**src/rtl/pwm_divider_array_if.sv**
```systemverilog
// Duty-write channel between config logic and the PWM array: valid/ready request plus an error pulse.
interface pwm_divider_array_if #(
  parameter int CH_W  = 3,
  parameter int CNT_W = 8
) ();
  logic             cfg_valid;
  logic             cfg_ready;
  logic [CH_W-1:0]  cfg_ch;
  logic [CNT_W-1:0] cfg_duty;
  logic             cfg_err;

  modport master (output cfg_valid, cfg_ch, cfg_duty, input  cfg_ready, cfg_err);
  modport slave  (input  cfg_valid, cfg_ch, cfg_duty, output cfg_ready, cfg_err);
endinterface

```
**src/rtl/pwm_divider_array.sv**
```systemverilog
// Runtime-ratio prescaler driving CHANNEL double-buffered PWM lanes, single clock domain.
// Define PWM_CENTER_ALIGN_EN for an up/down (centre-aligned) PWM counter; default is edge-aligned up-count.
module pwm_divider_lane #(
  parameter int CNT_W = 8
) (
  input  logic             clk_in,
  input  logic             rst,
  input  logic             enable,
  input  logic             reload,
  input  logic             wr_en,
  input  logic [CNT_W-1:0] wr_duty,
  input  logic [CNT_W-1:0] pwm_cnt,
  output logic             pwm_out
);
  logic [CNT_W-1:0] duty_stage_q, duty_stage_d;
  logic [CNT_W-1:0] duty_act_q, duty_act_d;
  logic             pwm_q, pwm_d;

  always_comb begin
    duty_stage_d = wr_en  ? wr_duty      : duty_stage_q;
    duty_act_d   = reload ? duty_stage_q : duty_act_q;
    pwm_d        = enable & (pwm_cnt < duty_act_q);
  end

  always_ff @(posedge clk_in) begin
    if (rst) begin
      duty_stage_q <= '0;
      duty_act_q   <= '0;
      pwm_q        <= 1'b0;
    end else begin
      duty_stage_q <= duty_stage_d;
      duty_act_q   <= duty_act_d;
      pwm_q        <= pwm_d;
    end
  end

  assign pwm_out = pwm_q;
endmodule

module pwm_divider_array #(
  parameter int DIV_W   = 12,
  parameter int CNT_W   = 8,
  parameter int CHANNEL = 5,
  parameter int CH_W    = 3
) (
  input  logic               clk_in,
  input  logic               rst,
  input  logic               enable,
  input  logic [DIV_W-1:0]   div_value,
  input  logic [CNT_W-1:0]   period,
  pwm_divider_array_if.slave cfg,
  output logic               clk_div_out,
  output logic               period_start,
  output logic [CHANNEL-1:0] pwm_out
);
  logic [DIV_W-1:0] pre_cnt_q, pre_cnt_d, n_eff;
  logic [CNT_W-1:0] pwm_cnt_q, pwm_cnt_d, p_act_q, p_act_d, p_eff;
  logic             clk_div_q, clk_div_d;
  logic             period_start_q, period_start_d;
  logic             cfg_err_q, cfg_err_d;
  logic             tick, reload, at_top, accept, ch_ok;
`ifdef PWM_CENTER_ALIGN_EN
  logic             dir_q, dir_d;   // 0 = counting up, 1 = counting down
`endif

  always_comb begin
    n_eff  = (div_value == '0) ? DIV_W'(1) : div_value;
    p_eff  = (p_act_q == '0)   ? CNT_W'(1) : p_act_q;
    // >= rather than == so a ratio/period shrunk mid-count wraps at once
    tick   = enable & ~rst & (pre_cnt_q >= n_eff - DIV_W'(1));
    at_top = (pwm_cnt_q >= p_eff - CNT_W'(1));
`ifdef PWM_CENTER_ALIGN_EN
    reload = tick & dir_q & (pwm_cnt_q == '0);
`else
    reload = tick & at_top;
`endif
    accept    = cfg.cfg_valid & ~reload;
    ch_ok     = ({1'b0, cfg.cfg_ch} < (CH_W+1)'(CHANNEL));
    cfg_err_d = accept & ~ch_ok;

    pre_cnt_d = pre_cnt_q;
    if (tick)        pre_cnt_d = '0;
    else if (enable) pre_cnt_d = pre_cnt_q + DIV_W'(1);
    clk_div_d = enable & (pre_cnt_q < (n_eff >> 1));

    p_act_d        = reload ? period : p_act_q;
    period_start_d = reload;
    pwm_cnt_d      = pwm_cnt_q;
`ifdef PWM_CENTER_ALIGN_EN
    dir_d = dir_q;
    if (reload) begin
      pwm_cnt_d = '0;
      dir_d     = 1'b0;
    end else if (tick) begin
      if (!dir_q) begin
        // the top count is held for two ticks while turning round
        if (at_top) dir_d = 1'b1;
        else        pwm_cnt_d = pwm_cnt_q + CNT_W'(1);
      end else begin
        pwm_cnt_d = pwm_cnt_q - CNT_W'(1);
      end
    end
`else
    if (reload)    pwm_cnt_d = '0;
    else if (tick) pwm_cnt_d = pwm_cnt_q + CNT_W'(1);
`endif
  end

  always_ff @(posedge clk_in) begin
    if (rst) begin
      pre_cnt_q      <= '0;
      pwm_cnt_q      <= '0;
      p_act_q        <= '0;
      clk_div_q      <= 1'b0;
      period_start_q <= 1'b0;
      cfg_err_q      <= 1'b0;
`ifdef PWM_CENTER_ALIGN_EN
      dir_q          <= 1'b0;
`endif
    end else begin
      pre_cnt_q      <= pre_cnt_d;
      pwm_cnt_q      <= pwm_cnt_d;
      p_act_q        <= p_act_d;
      clk_div_q      <= clk_div_d;
      period_start_q <= period_start_d;
      cfg_err_q      <= cfg_err_d;
`ifdef PWM_CENTER_ALIGN_EN
      dir_q          <= dir_d;
`endif
    end
  end

  for (genvar i = 0; i < CHANNEL; i++) begin : g_lane
    pwm_divider_lane #(.CNT_W(CNT_W)) u_lane (
      .clk_in  (clk_in),
      .rst     (rst),
      .enable  (enable),
      .reload  (reload),
      .wr_en   (accept & ch_ok & (cfg.cfg_ch == CH_W'(i))),
      .wr_duty (cfg.cfg_duty),
      .pwm_cnt (pwm_cnt_q),
      .pwm_out (pwm_out[i])
    );
  end

  assign cfg.cfg_ready = ~reload;
  assign cfg.cfg_err   = cfg_err_q;
  assign clk_div_out   = clk_div_q;
  assign period_start  = period_start_q;
endmodule

```
**src/flat_wrapper.sv**
```systemverilog
// flat-port wrapper written by rule: the top's interface ports become plain ports
module pwm_divider_array_flat 
#(
  parameter int DIV_W   = 12,
  parameter int CNT_W   = 8,
  parameter int CHANNEL = 5,
  parameter int CH_W    = 3
)
  (clk_in, rst, enable, div_value, period, clk_div_out, period_start, pwm_out, cfg_cfg_valid, cfg_cfg_ch, cfg_cfg_duty, cfg_cfg_ready, cfg_cfg_err);
  pwm_divider_array_if #(.CH_W(CH_W), .CNT_W(CNT_W)) cfg_i ();
  input  logic clk_in;
  input  logic rst;
  input  logic enable;
  input  logic [DIV_W-1:0] div_value;
  input  logic [CNT_W-1:0] period;
  output logic clk_div_out;
  output logic period_start;
  output logic [CHANNEL-1:0] pwm_out;
  input wire logic [$bits(cfg_i.cfg_valid)-1:0] cfg_cfg_valid;
  input wire logic [$bits(cfg_i.cfg_ch)-1:0] cfg_cfg_ch;
  input wire logic [$bits(cfg_i.cfg_duty)-1:0] cfg_cfg_duty;
  output wire logic [$bits(cfg_i.cfg_ready)-1:0] cfg_cfg_ready;
  output wire logic [$bits(cfg_i.cfg_err)-1:0] cfg_cfg_err;
  assign cfg_i.cfg_valid = cfg_cfg_valid;
  assign cfg_i.cfg_ch = cfg_cfg_ch;
  assign cfg_i.cfg_duty = cfg_cfg_duty;
  assign cfg_cfg_ready = cfg_i.cfg_ready;
  assign cfg_cfg_err = cfg_i.cfg_err;
  pwm_divider_array #(.DIV_W(DIV_W), .CNT_W(CNT_W), .CHANNEL(CHANNEL), .CH_W(CH_W)) u_core (.clk_in(clk_in), .rst(rst), .enable(enable), .div_value(div_value), .period(period), .cfg(cfg_i), .clk_div_out(clk_div_out), .period_start(period_start), .pwm_out(pwm_out));
endmodule
```
**config.mk**
```make
export PLATFORM = asap7
export DESIGN_NAME = pwm_divider_array_flat
export DESIGN_NICKNAME = d
export VERILOG_FILES = /design/src/rtl/pwm_divider_array_if.sv /design/src/rtl/pwm_divider_array.sv /design/src/flat_wrapper.sv
export SDC_FILE = /design/constraint.sdc
export NUM_CORES = 1
export LEC_CHECK = 0
export BUFFER_PORTS_ARGS = -buffer_cell BUFx2_ASAP7_75t_R
export CORE_MARGIN = 2
export CORE_UTILIZATION = 32
export CORNER = WC
export CTS_BUF_LIST = BUFx16f_ASAP7_75t_R
export CTS_CLUSTER_SIZE = 28
export DETAILED_ROUTE_END_ITERATION = 12
export MAX_ROUTING_LAYER = M5
export SLEW_MARGIN = 5
export SYNTH_ARGS = -nofsm -noshare
export SYNTH_HDL_FRONTEND = slang
export SYNTH_SLANG_ARGS = --single-unit
export TNS_END_PERCENT = 30
```
**constraint.sdc**
```tcl
# times in ps, capacitances in fF
create_clock -name clk_in -period 763 [get_ports clk_in]
set_input_delay 76.3 -clock clk_in [delete_from_list [all_inputs] [get_ports clk_in]]
set_output_delay 76.3 -clock clk_in [all_outputs]
set_load 1 [all_outputs]
```
==> results of run 1 <==
==> synth_stat cells (all sizes together) <==
cell	number	area share, %
AO211	3	0.72
AO32	3	0.36
AO21	71	6.4
OA211	63	7.6
OA22	4	0.60
OA31	3	0.67
AND4	11	1.2
XOR2	2	0.33
AND2	20	1.8
AND3	32	2.9
NOR2	18	1.7
OR2	22	2.0
AO221	5	0.75
AO22	2	0.27
OA33	1	0.15
OR5	4	0.48
OAI21	37	4.4
NAND3	4	0.66
INV	84	3.8
AOI211	2	0.36
MAJ	33	4.5
DFFHQN	116	35
XNOR2	12	2.0
BUF	113	9.8
OA21	30	3.1
AOI22	1	0.15
OA221	1	0.24
AOI21	9	1.1
OR4	11	1.2
NAND2	43	4.2
OR3	22	2.0
==> worst paths after layout <==
| check | start | endpoint | slack (ps) | cells past startpoint |
|---|---|---|---|---|
| setup / recovery | u_core.pre_cnt_q[4] | cfg_cfg_ready | 37 | 10 |
| hold / removal | cfg_cfg_ch[2] | u_core.cfg.cfg_err | 28 | 2 |
| setup reg to reg | u_core.pre_cnt_q[4] | u_core.pwm_cnt_q[5] | 48 | 12 |
| hold reg to reg | u_core.g_lane[0].u_lane.duty_stage_q[1] | u_core.g_lane[0].u_lane.duty_act_q[1] | 97 | 2 |
==> sequential cells by signal, summed over array words and instances (netlist names) <==
register / flops
u_core.pwm_cnt_q: 8
u_core.g_lane.u_lane.duty_stage_q: 40
u_core.p_act_q: 8
u_core.cfg.cfg_err: 1
u_core.pre_cnt_q: 12
u_core.period_start: 1
u_core.g_lane.u_lane.pwm_out: 5
u_core.clk_div_out: 1
u_core.g_lane.u_lane.duty_act_q: 40
==> kinds of logic after synthesis <==
| family | Yosys count | synth area share, % |
|---|---|---|
| compound gates | 235 | 26.9 |
| flops | 116 | 34.8 |
| fa+ha+maj | 33 | 4.45 |
| buf+inv | 197 | 13.7 |
| simple gates | 187 | 17.9 |
| xor+xnor | 14 | 2.31 |
==> stage by stage <==
step / area (um2) / worst slack (ps) / hold WS, ps / power [uW] / cells
after floorplan: 97.3 / 4.90 / 79.6 / 171 / 782
after global placement: 96.7 / 16.0 / 98.4 / 174 / 863
after detailed placement: 96.7 / 10.7 / 99.3 / 174 / 863
after CTS: 105 / 16.8 / 24.3 / 402 / 896
after global routing: 104 / 15.6 / 24.5 / 408 / 896
final: 104 / 36.6 / 27.8 / 400 / 896
==> cell usage in the layout (no fill, tap or decap), types with 5 or more instances in the layout <==
cell	instances
AND2x2	20
AND3x1	32
AND4x1	11
AO21x1	71
AO221x1	5
AOI21x1	9
BUFx16f	22
BUFx2	64
DFFHQNx1	116
INVx1	83
INVx2	7
MAJx2	33
NAND2x1	38
NAND2x2	5
NOR2x1	17
OA211x2	63
OA21x2	30
OAI21x1	37
OR2x2	22
OR3x1	22
OR4x1	11
XNOR2x2	12
==> cell type report <==
cell class | count | share of cell area (%)
repair buffers | 69 | 5.05
flip-flops and latches | 116 | 32.4
multi-input cells | 469 | 48.0
clock inverters | 10 | 0.698
well taps | 126 | 3.52
inverters | 84 | 3.59
clock buffers | 22 | 6.76
==> what timing repair did <==
item                                    4_1_cts  5_1_grt
pin swaps                                     0        1
resized for setup                             0        0
cloned                                        0        0
endpoints found under the setup margin        1        1
setup buffers                                 1        1
==> power by group through the flow <==
stage               combinational, uW  clock, uW  sequential [uW]
global placement                 23.4          0              151
global route                     24.7        236              147
finish                           23.4        229              147
floorplan                        20.5          0              151
detailed placement               23.4          0              151
CTS                              23.5        231              147
==> per-layer routing <==
metal	up-vias	global-route usage, %	share of wire (%)
M5	0	1.25	2.5
M6	0	-	0
M4	38	1.85	6.6
M7	-	-	0
M3	219	8.64	45
M2	3452	11.9	46
M1	2591	-	-
==> worst reg2reg max path: stages, from the launching register on <==
cell	delay, ps
DFFHQNx1	93
OR2x2	44
AO32x1	45
AO221x1	51
OR4x1	59
OA221x2	52
AO211x2	46
AO21x1	47
NOR2x2	28
INVx5	40
BUFx5	83
AND2x2	55
OA211x2	62
==> impl_metrics.csv, run 1 <==
group,metric,value,unit
global_routing,grt_overflow,0,
global_routing,grt_pass1_wl,2880,um
power_and_ir_drop,power.share.clock,57.3,%
drt,wl,1820,um
sta,slew_viol_final,0,
floorplan,start_util,33.0,%
power_and_ir_drop,switching_power,84.4,uW
placed_design,port_buffers,43,
placed_design,hpwlAfterDp,1340,um
finish,nets,792,
setup_path,arrival,650,ps
sta,fmax,1380,MHz
power_and_ir_drop,netSwitchingFraction,21.1,%
drt,wl_m2,841,um
drt,vias,6300,
power_and_ir_drop,p_seq_share,36.8,%
finish,multi_input_area,50.2,um2
logic_synthesis,synth_area,97.3,um2
global_routing,grt.total_usage,6.29,%
placed_design,gp_congestion,0.571,
drt,drtIter0Drc,235,
setup_path,critPathSlowestCell,"DFFHQNx1",
floorplan,die_w,21.4,um
finish,final.fill_count,1385,
power_and_ir_drop,p_leak,1.49,uW
sta,final-hold-violation-count,0,
sta,fin_skew,7.36,ps
power_and_ir_drop,p_per_area,3830,nW/um2
setup_path,max_stage_delay,93,ps
global_routing,grt_max_degree,55,
logic_synthesis,syn-num-nets,817,
floorplan,fp.dieH,21.4,um
logic_synthesis,synth.yosys.seq_area_share,34.8,%
sta,worstMarginPinSlew,230,ps
global_routing,first_global_vias,5623,
drt,ant_nets,0,
setup_path,crit_family,"compound AO/OA/AOI/OAI gates",
sta,rsz0062_at_grt,"no",
power_and_ir_drop,ir_drop,0.00191,V
clock_tree,cts_tree,"built",
clock_tree,htreeDepth,4,
clock_tree,clockBufferDepth,2,
logic_synthesis,synthCells,782,
floorplan,dieArea,459,um2
run_status,status,"completed",
sta,post-route-period-util,95.2,%
finish,area_growth_syn_to_layout,7.41,%
drt,wl_m4,120,um
setup_path,end_kind,"output port",
logic_synthesis,synth_seq_cells,116,
clock_tree,cts_buffers,17,
finish,antennaDiodeCount,0,
clock_tree,cts-root-buf,"BUFx16f",
finish,utilization,35.4,%
floorplan,core_area,295,um2
logic_synthesis,syn_avg_cell_area,0.124,um2
clock_tree,clk_pin_slew,16,ps
drt,drt-wirelength-per-cell,2.04,um
setup_path,start_kind,"flop",
floorplan,io_pins,44,
clock_tree,clock_sink_count,116,
finish,regArea,33.8,um2
drt,remaining_drc_errors,0,
power_and_ir_drop,p_comb_share,5.9,%
min_path,hold_path_class,"input pin to flop",
setup_path,path_cells,"OR2x2 -> AO32x1 -> AO221x1 -> OR4x1 -> OA221x2 -> AO211x2 -> AO21x1 -> NOR2x2 -> INVx5 -> BUFx2",
power_and_ir_drop,power.internal,314,uW
clock_tree,clk_latency,82,ps
logic_synthesis,ys_types,38,
setup_path,critPathKind,"flop to output port",
clock_tree,hold_buffers,0,
logic_synthesis,ys_warn_count,1,
run,maxCapViolations,0,
sta,final.min_clock_period,726,ps
setup_path,worst-path-buf-inv,2,
drt,drtPass1Iterations,3,
finish,drive_above_1_share,39.2,%
drt,wl_m3,816,um
sta,setup_violations,0,
setup_path,cp.required,687,ps
sta,max-slew-margin-rel,28.0,%
sta,setup_tns,0,ps
floorplan,rows,63,
setup_path,path_max_fanout,34,
drt,drt-vias-per-instance,7.03,
(Power assumes the default switching activity.)
==> inputs of run 2 (changes only) <==
--- a/config.mk
+++ b/config.mk
@@ -12,7 +12,7 @@
 export CTS_BUF_LIST = BUFx16f_ASAP7_75t_R
 export CTS_CLUSTER_SIZE = 28
 export DETAILED_ROUTE_END_ITERATION = 12
-export MAX_ROUTING_LAYER = M5
+export RECOVER_POWER = 100
 export SLEW_MARGIN = 5
 export SYNTH_ARGS = -nofsm -noshare
 export SYNTH_HDL_FRONTEND = slang
==> impl_metrics.csv, run 2 (synthesis results as in run 1) <==
group,metric,value,unit
run_status,status,"completed",
setup_path,reg2reg_from,"u_core.pre_cnt_q[4]",
finish,antennaDiodeCount,0,
power_and_ir_drop,p_comb_share,6.4,%
clock_tree,htreeDepth,4,
finish,nets,793,
drt,drtIter0Drc,238,
drt,wl,1840,um
sta,rsz0062_at_grt,"no",
power_and_ir_drop,p_leak,1.46,uW
power_and_ir_drop,p_seq_share,40.6,%
floorplan,die_w,21.4,um
clock_tree,post_cts_resize_count,0,
sta,final-hold-violation-count,0,
power_and_ir_drop,power.share.clock,52.9,%
clock_tree,clockBufferDepth,2,
floorplan,fp.dieH,21.4,um
finish,drive_above_1_share,38.5,%
clock_tree,clk_latency,83,ps
floorplan,core_area,295,um2
finish,area_growth_syn_to_layout,5.79,%
sta,fin_skew,8.73,ps
min_path,hold_start,"cfg_cfg_ch[2]",
global_routing,first_global_vias,5637,
clock_tree,clk_pin_slew,16,ps
floorplan,rows,63,
run,maxCapViolations,0,
clock_tree,cts_setup_buffers,2,
global_routing,grt_pass1_wl,2900,um
finish,fin_area,103,um2
sta,post-route-period-util,95.0,%
drt,ant_nets,0,
placed_design,dp_cells,863,
power_and_ir_drop,netSwitchingFraction,22.3,%
power_and_ir_drop,switching_power,80.8,uW
floorplan,start_util,33.0,%
global_routing,grt_max_degree,55,
drt,vias,6327,
setup_path,start_kind,"input pin",
placed_design,placed_cell_area,96.7,um2
power_and_ir_drop,ir_drop,0.00205,V
setup_path,end_kind,"flop",
sta,max-slew-margin-rel,24.9,%
sta,setup_violations,0,
clock_tree,cts_tree,"built",
sta,slew_viol_final,0,
global_routing,grt_overflow,0,
setup_path,critPathKind,"input pin to flop",
setup_path,arrival,780,ps
setup_path,path_max_fanout,34,
clock_tree,cts_buffers,17,
clock_tree,clock_sink_count,116,
placed_design,gp_congestion,0.529,
finish,layout.cells.non_filler,897,
global_routing,grt.total_usage,4.84,%
sta,setup_tns,0,ps
drt,wl_m3,832,um
drt,drtPass1Iterations,3,
placed_design,hpwlAfterDp,1350,um
finish,layout_common_cells,"DFFHQNx1 (116), INVx1 (85), AO21x1 (71)",
drt,wl_m2,832,um
drt,drt-vias-per-instance,7.05,
floorplan,io_pins,44,
sta,final.min_clock_period,725,ps
setup_path,startpoint,"div_value[6]",
finish,final_common_cell,"DFFHQNx1",
sta,worstMarginPinSlew,240,ps
clock_tree,cts-root-buf,"BUFx16f",
clock_tree,hold_buffers,0,
drt,remaining_drc_errors,0,
power_and_ir_drop,power.internal,280,uW
placed_design,port_buffers,43,
sta,fmax,1380,MHz
power_and_ir_drop,p_per_area,3520,nW/um2
floorplan,dieArea,459,um2
finish,top_regs,"u_core.g_lane.u_lane.duty_act_q x40, u_core.g_lane.u_lane.duty_stage_q x40, u_core.pre_cnt_q x12",
setup_path,cp.required,818,ps
drt,drt-wirelength-per-cell,2.05,um
drt,wl_m4,119,um
min_path,hold_path_class,"input pin to flop",
[run 2: path summary, 6_finish.rpt]
| check | end | slack (ps) | depth (start not counted) |
|---|---|---|---|
| max | u_core.g_lane[3].u_lane.duty_stage_q[3] | 38 | 13 |
| min | u_core.cfg.cfg_err | 25 | 2 |
| max reg2reg | u_core.g_lane[3].u_lane.duty_stage_q[3] | 41 | 12 |
| min reg2reg | u_core.g_lane[4].u_lane.duty_act_q[2] | 97 | 2 |
[run 2: worst max-delay path, cell delays in order]
cell and delay (ps):
BUFx2 31, OR4x1 83, OR4x1 63, OA211x2 54, OR4x1 62, OA221x2 52
AO211x2 46, AO21x1 46, NOR2x2 27, INVx5 39, BUFx2 83, NAND2x2 53
OA211x2 50
[run 2: metal layers]
metal / global-route usage, % / up-vias / part of all wire (%)
M7: 0 / - / 0
M6: 0 / 0 / 0
M5: 1.43 / 0 / 2.9
M4: 1.77 / 49 / 6.5
M3: 8.72 / 214 / 45
M2: 11.8 / 3471 / 45
M1: - / 2593 / -
[run 2: final cells by class]
| class | instances | area, um2 |
|---|---|---|
| Timing Repair Buffer | 70 | 5.29 |
| Inverter | 84 | 3.75 |
| Sequential cell | 116 | 33.8 |
| Tap cell | 126 | 3.67 |
| Fill cell | 1372 | 192 |
| Clock buffer | 17 | 5.45 |
| Multi-Input combinational cell | 469 | 49.9 |
| Clock inverter | 15 | 0.977 |
[run 2: per-stage QoR]
stage / power [uW] / hold WS (ps) / setup WS (ps) / util (%)
after detailed placement: 174 / 99.4 / 14.0 / 32.8
after CTS: 365 / 22.6 / 17.9 / 35.0
after floorplan: 171 / 79.6 / 4.90 / -
after global placement: 174 / 98.4 / 16.2 / 32.8
after global routing: 371 / 22.7 / 18.5 / 34.9
final: 363 / 25.3 / 38.0 / 34.9
[run 2: power by group through the flow]
stage               Sequential, uW  Clock [uW]  Combinational (uW)
floorplan                      151           0                20.5
global placement               151           0                23.4
detailed placement             151           0                23.4
CTS                            147         194                23.5
global route                   147         200                24.6
finish                         147         192                23.3
==> inputs of run 3 (changes only) <==
--- a/config.mk
+++ b/config.mk
@@ -13,6 +13,7 @@
 export CTS_CLUSTER_SIZE = 28
 export DETAILED_ROUTE_END_ITERATION = 12
 export RECOVER_POWER = 100
+export SETUP_SLACK_MARGIN = 50.0
 export SLEW_MARGIN = 5
 export SYNTH_ARGS = -nofsm -noshare
 export SYNTH_HDL_FRONTEND = slang
==> impl_metrics.csv, run 3 (synthesis results as in run 1) <==
group,metric,value,unit
run_status,status,"completed",
drt,wl_m4,122,um
finish,drive_above_1_share,39.6,%
power_and_ir_drop,netSwitchingFraction,21.1,%
setup_path,critPathKind,"input pin to flop",
setup_path,reg2reg_from,"u_core.pre_cnt_q[4]",
drt,drtPass1Iterations,4,
sta,setup_tns,0,ps
sta,final-hold-violation-count,0,
clock_tree,cts_buffers,17,
global_routing,grt_max_degree,54,
floorplan,die_w,21.4,um
min_path,hold_start,"cfg_cfg_ch[2]",
setup_path,timing.rr.end,"u_core.g_lane[1].u_lane.duty_stage_q[7]",
sta,post-route-period-util,91.2,%
min_path,hold_path_class,"input pin to flop",
setup_path,arrival,748,ps
drt,wl_m3,861,um
sta,max-slew-margin-rel,27.8,%
placed_design,hpwlAfterDp,1360,um
drt,drtIter0Drc,180,
drt,wl_m2,823,um
sta,rsz0062_at_grt,"no",
sta,setup_violations,0,
sta,fmax,1440,MHz
global_routing,grt_overflow,0,
floorplan,fp.dieH,21.4,um
clock_tree,cts-root-buf,"BUFx16f",
global_routing,first_global_vias,5761,
finish,layout_common_cells,"DFFHQNx1 (116), INVx1 (84), BUFx2 (73)",
finish,utilization,35.5,%
power_and_ir_drop,p_seq_share,40.6,%
drt,drt-vias-per-instance,7.02,
setup_path,start_kind,"input pin",
global_routing,grt.total_usage,4.84,%
sta,fin_skew,8.29,ps
drt,drt-wirelength-per-cell,2.06,um
clock_tree,clk_pin_slew,15,ps
setup_path,path_max_fanout,25,
floorplan,start_util,33.0,%
setup_path,end_kind,"flop",
power_and_ir_drop,switching_power,76.8,uW
clock_tree,cts_tree,"built",
power_and_ir_drop,p_comb_share,6.5,%
drt,remaining_drc_errors,0,
finish,top_regs,"u_core.g_lane.u_lane.duty_act_q x40, u_core.g_lane.u_lane.duty_stage_q x40, u_core.pre_cnt_q x12",
floorplan,dieArea,459,um2
sta,worstMarginPinSlew,231,ps
floorplan,rows,63,
drt,vias,6343,
finish,nets,804,
power_and_ir_drop,power.internal,285,uW
clock_tree,clock_sink_count,116,
setup_path,reg2reg_slack,72,ps
placed_design,port_buffers,43,
finish,area_growth_syn_to_layout,7.57,%
power_and_ir_drop,p_leak,1.51,uW
drt,ant_nets,0,
floorplan,core_area,295,um2
clock_tree,clockBufferDepth,2,
min_path,whs_endpoint,"u_core.cfg.cfg_err",
power_and_ir_drop,power.share.clock,53.0,%
clock_tree,htreeDepth,4,
finish,antennaDiodeCount,0,
min_path,min_delay_path_depth,2,
drt,wl,1860,um
power_and_ir_drop,ir_drop,0.00180,V
global_routing,grt_pass1_wl,2920,um
clock_tree,hold_buffers,0,
power_and_ir_drop,p_per_area,3470,nW/um2
clock_tree,clk_latency,83,ps
placed_design,gp_congestion,0.537,
setup_path,cp.required,815,ps
sta,final.min_clock_period,696,ps
setup_path,ff2ff_path_depth,13,
sta,slew_viol_final,0,
run,maxCapViolations,0,
floorplan,io_pins,44,
finish,final_common_cell,"DFFHQNx1",
run 3: changes by cell type in the layout (fill, tap and decap cells not counted):
| cell | previous run | this run |
|---|---|---|
| BUFx2 | 67 | 73 |
| BUFx12f | 0 | 4 |
| NAND2x1 | 42 | 38 |
| NAND2x2 | 1 | 5 |
| INVx5 | 3 | 0 |
| BUFx4f | 0 | 2 |
| INVx2 | 7 | 5 |
| BUFx16f | 17 | 18 |
| BUFx5 | 1 | 0 |
| INVx1 | 85 | 84 |
| INVx3 | 4 | 3 |
| INVx6 | 0 | 1 |
run 3: repair_timing:
| action | CTS | global route |
|---|---|---|
| endpoints found under the setup margin | 1 | 49 |
| gates resized for setup | 2 | 10 |
| endpoints found under the hold margin | 0 | 0 |
| pin swaps | 2 | 3 |
| setup buffers | 5 | 5 |
run 3: layout make-up:
class	count	area, um2
Clock inverter	9	0.539
Multi-Input combinational cell	469	50.2
Inverter	84	3.76
Clock buffer	18	5.77
Sequential cell	116	33.8
Tap cell	126	3.67
Fill cell	1384	190
Timing Repair Buffer	81	6.90
run 3: metrics by stage:
step                      hold slack, ps  setup slack, ps  std cells  instance area (um2)  total power (uW)
after global placement              97.5             12.0        866                 97.0               174
after CTS                           24.1             51.1        898                  104               364
after floorplan                     79.6             25.2        782                 97.8               172
after global routing                25.4             41.8        903                  105               371
final                               25.0             67.3        903                  105               363
after detailed placement            98.0             6.19        866                 97.0               174
run 3: worst max-delay path by stage:
stage / cells past startpoint / to / start / slack, ps
5_1_grt: 16 / u_core.g_lane[0].u_lane.duty_act_q[0] / div_value[4] / 42
4_1_cts: 15 / u_core.g_lane[1].u_lane.duty_stage_q[3] / div_value[4] / 51
2_1_floorplan: 15 / u_core.g_lane[0].u_lane.duty_stage_q[3] / div_value[5] / 25
6_report: 15 / u_core.g_lane[1].u_lane.duty_stage_q[7] / div_value[4] / 67
3_3_place_gp: 13 / u_core.g_lane[1].u_lane.duty_stage_q[6] / div_value[4] / 12
3_5_place_dp: 14 / u_core.g_lane[0].u_lane.duty_act_q[3] / div_value[4] / 6
run 3: power by group through the flow:
stage,logic [uW],registers (uW),clock network [uW]
2_1_floorplan,20.9,151,0
3_3_place_gp,23.3,151,0
3_5_place_dp,23.3,151,0
4_1_cts,23.5,147,193
5_1_grt,24.8,147,199
6_report,23.5,147,192
run 3: routing by layer:
metal  global-route usage [%]  share of wire, %  up-vias
M6                          0                 0        0
M5                       1.16               2.6        0
M1                          -                 -     2610
M3                       9.05                46      237
M7                          0                 0        -
M4                       1.81               6.6       41
M2                       11.6                44     3455
run 3: worst max-delay path, cell delays in order:
cell      delay (ps)
BUFx2             41
OR4x1             72
BUFx2             41
AOI211x1          42
NAND2x1           47
OR2x2             47
AO21x1            29
OA211x2           64
AO21x1            48
NOR2x2            29
INVx6             17
BUFx4f            45
BUFx12f           49
NAND2x2           33
OA211x2           50
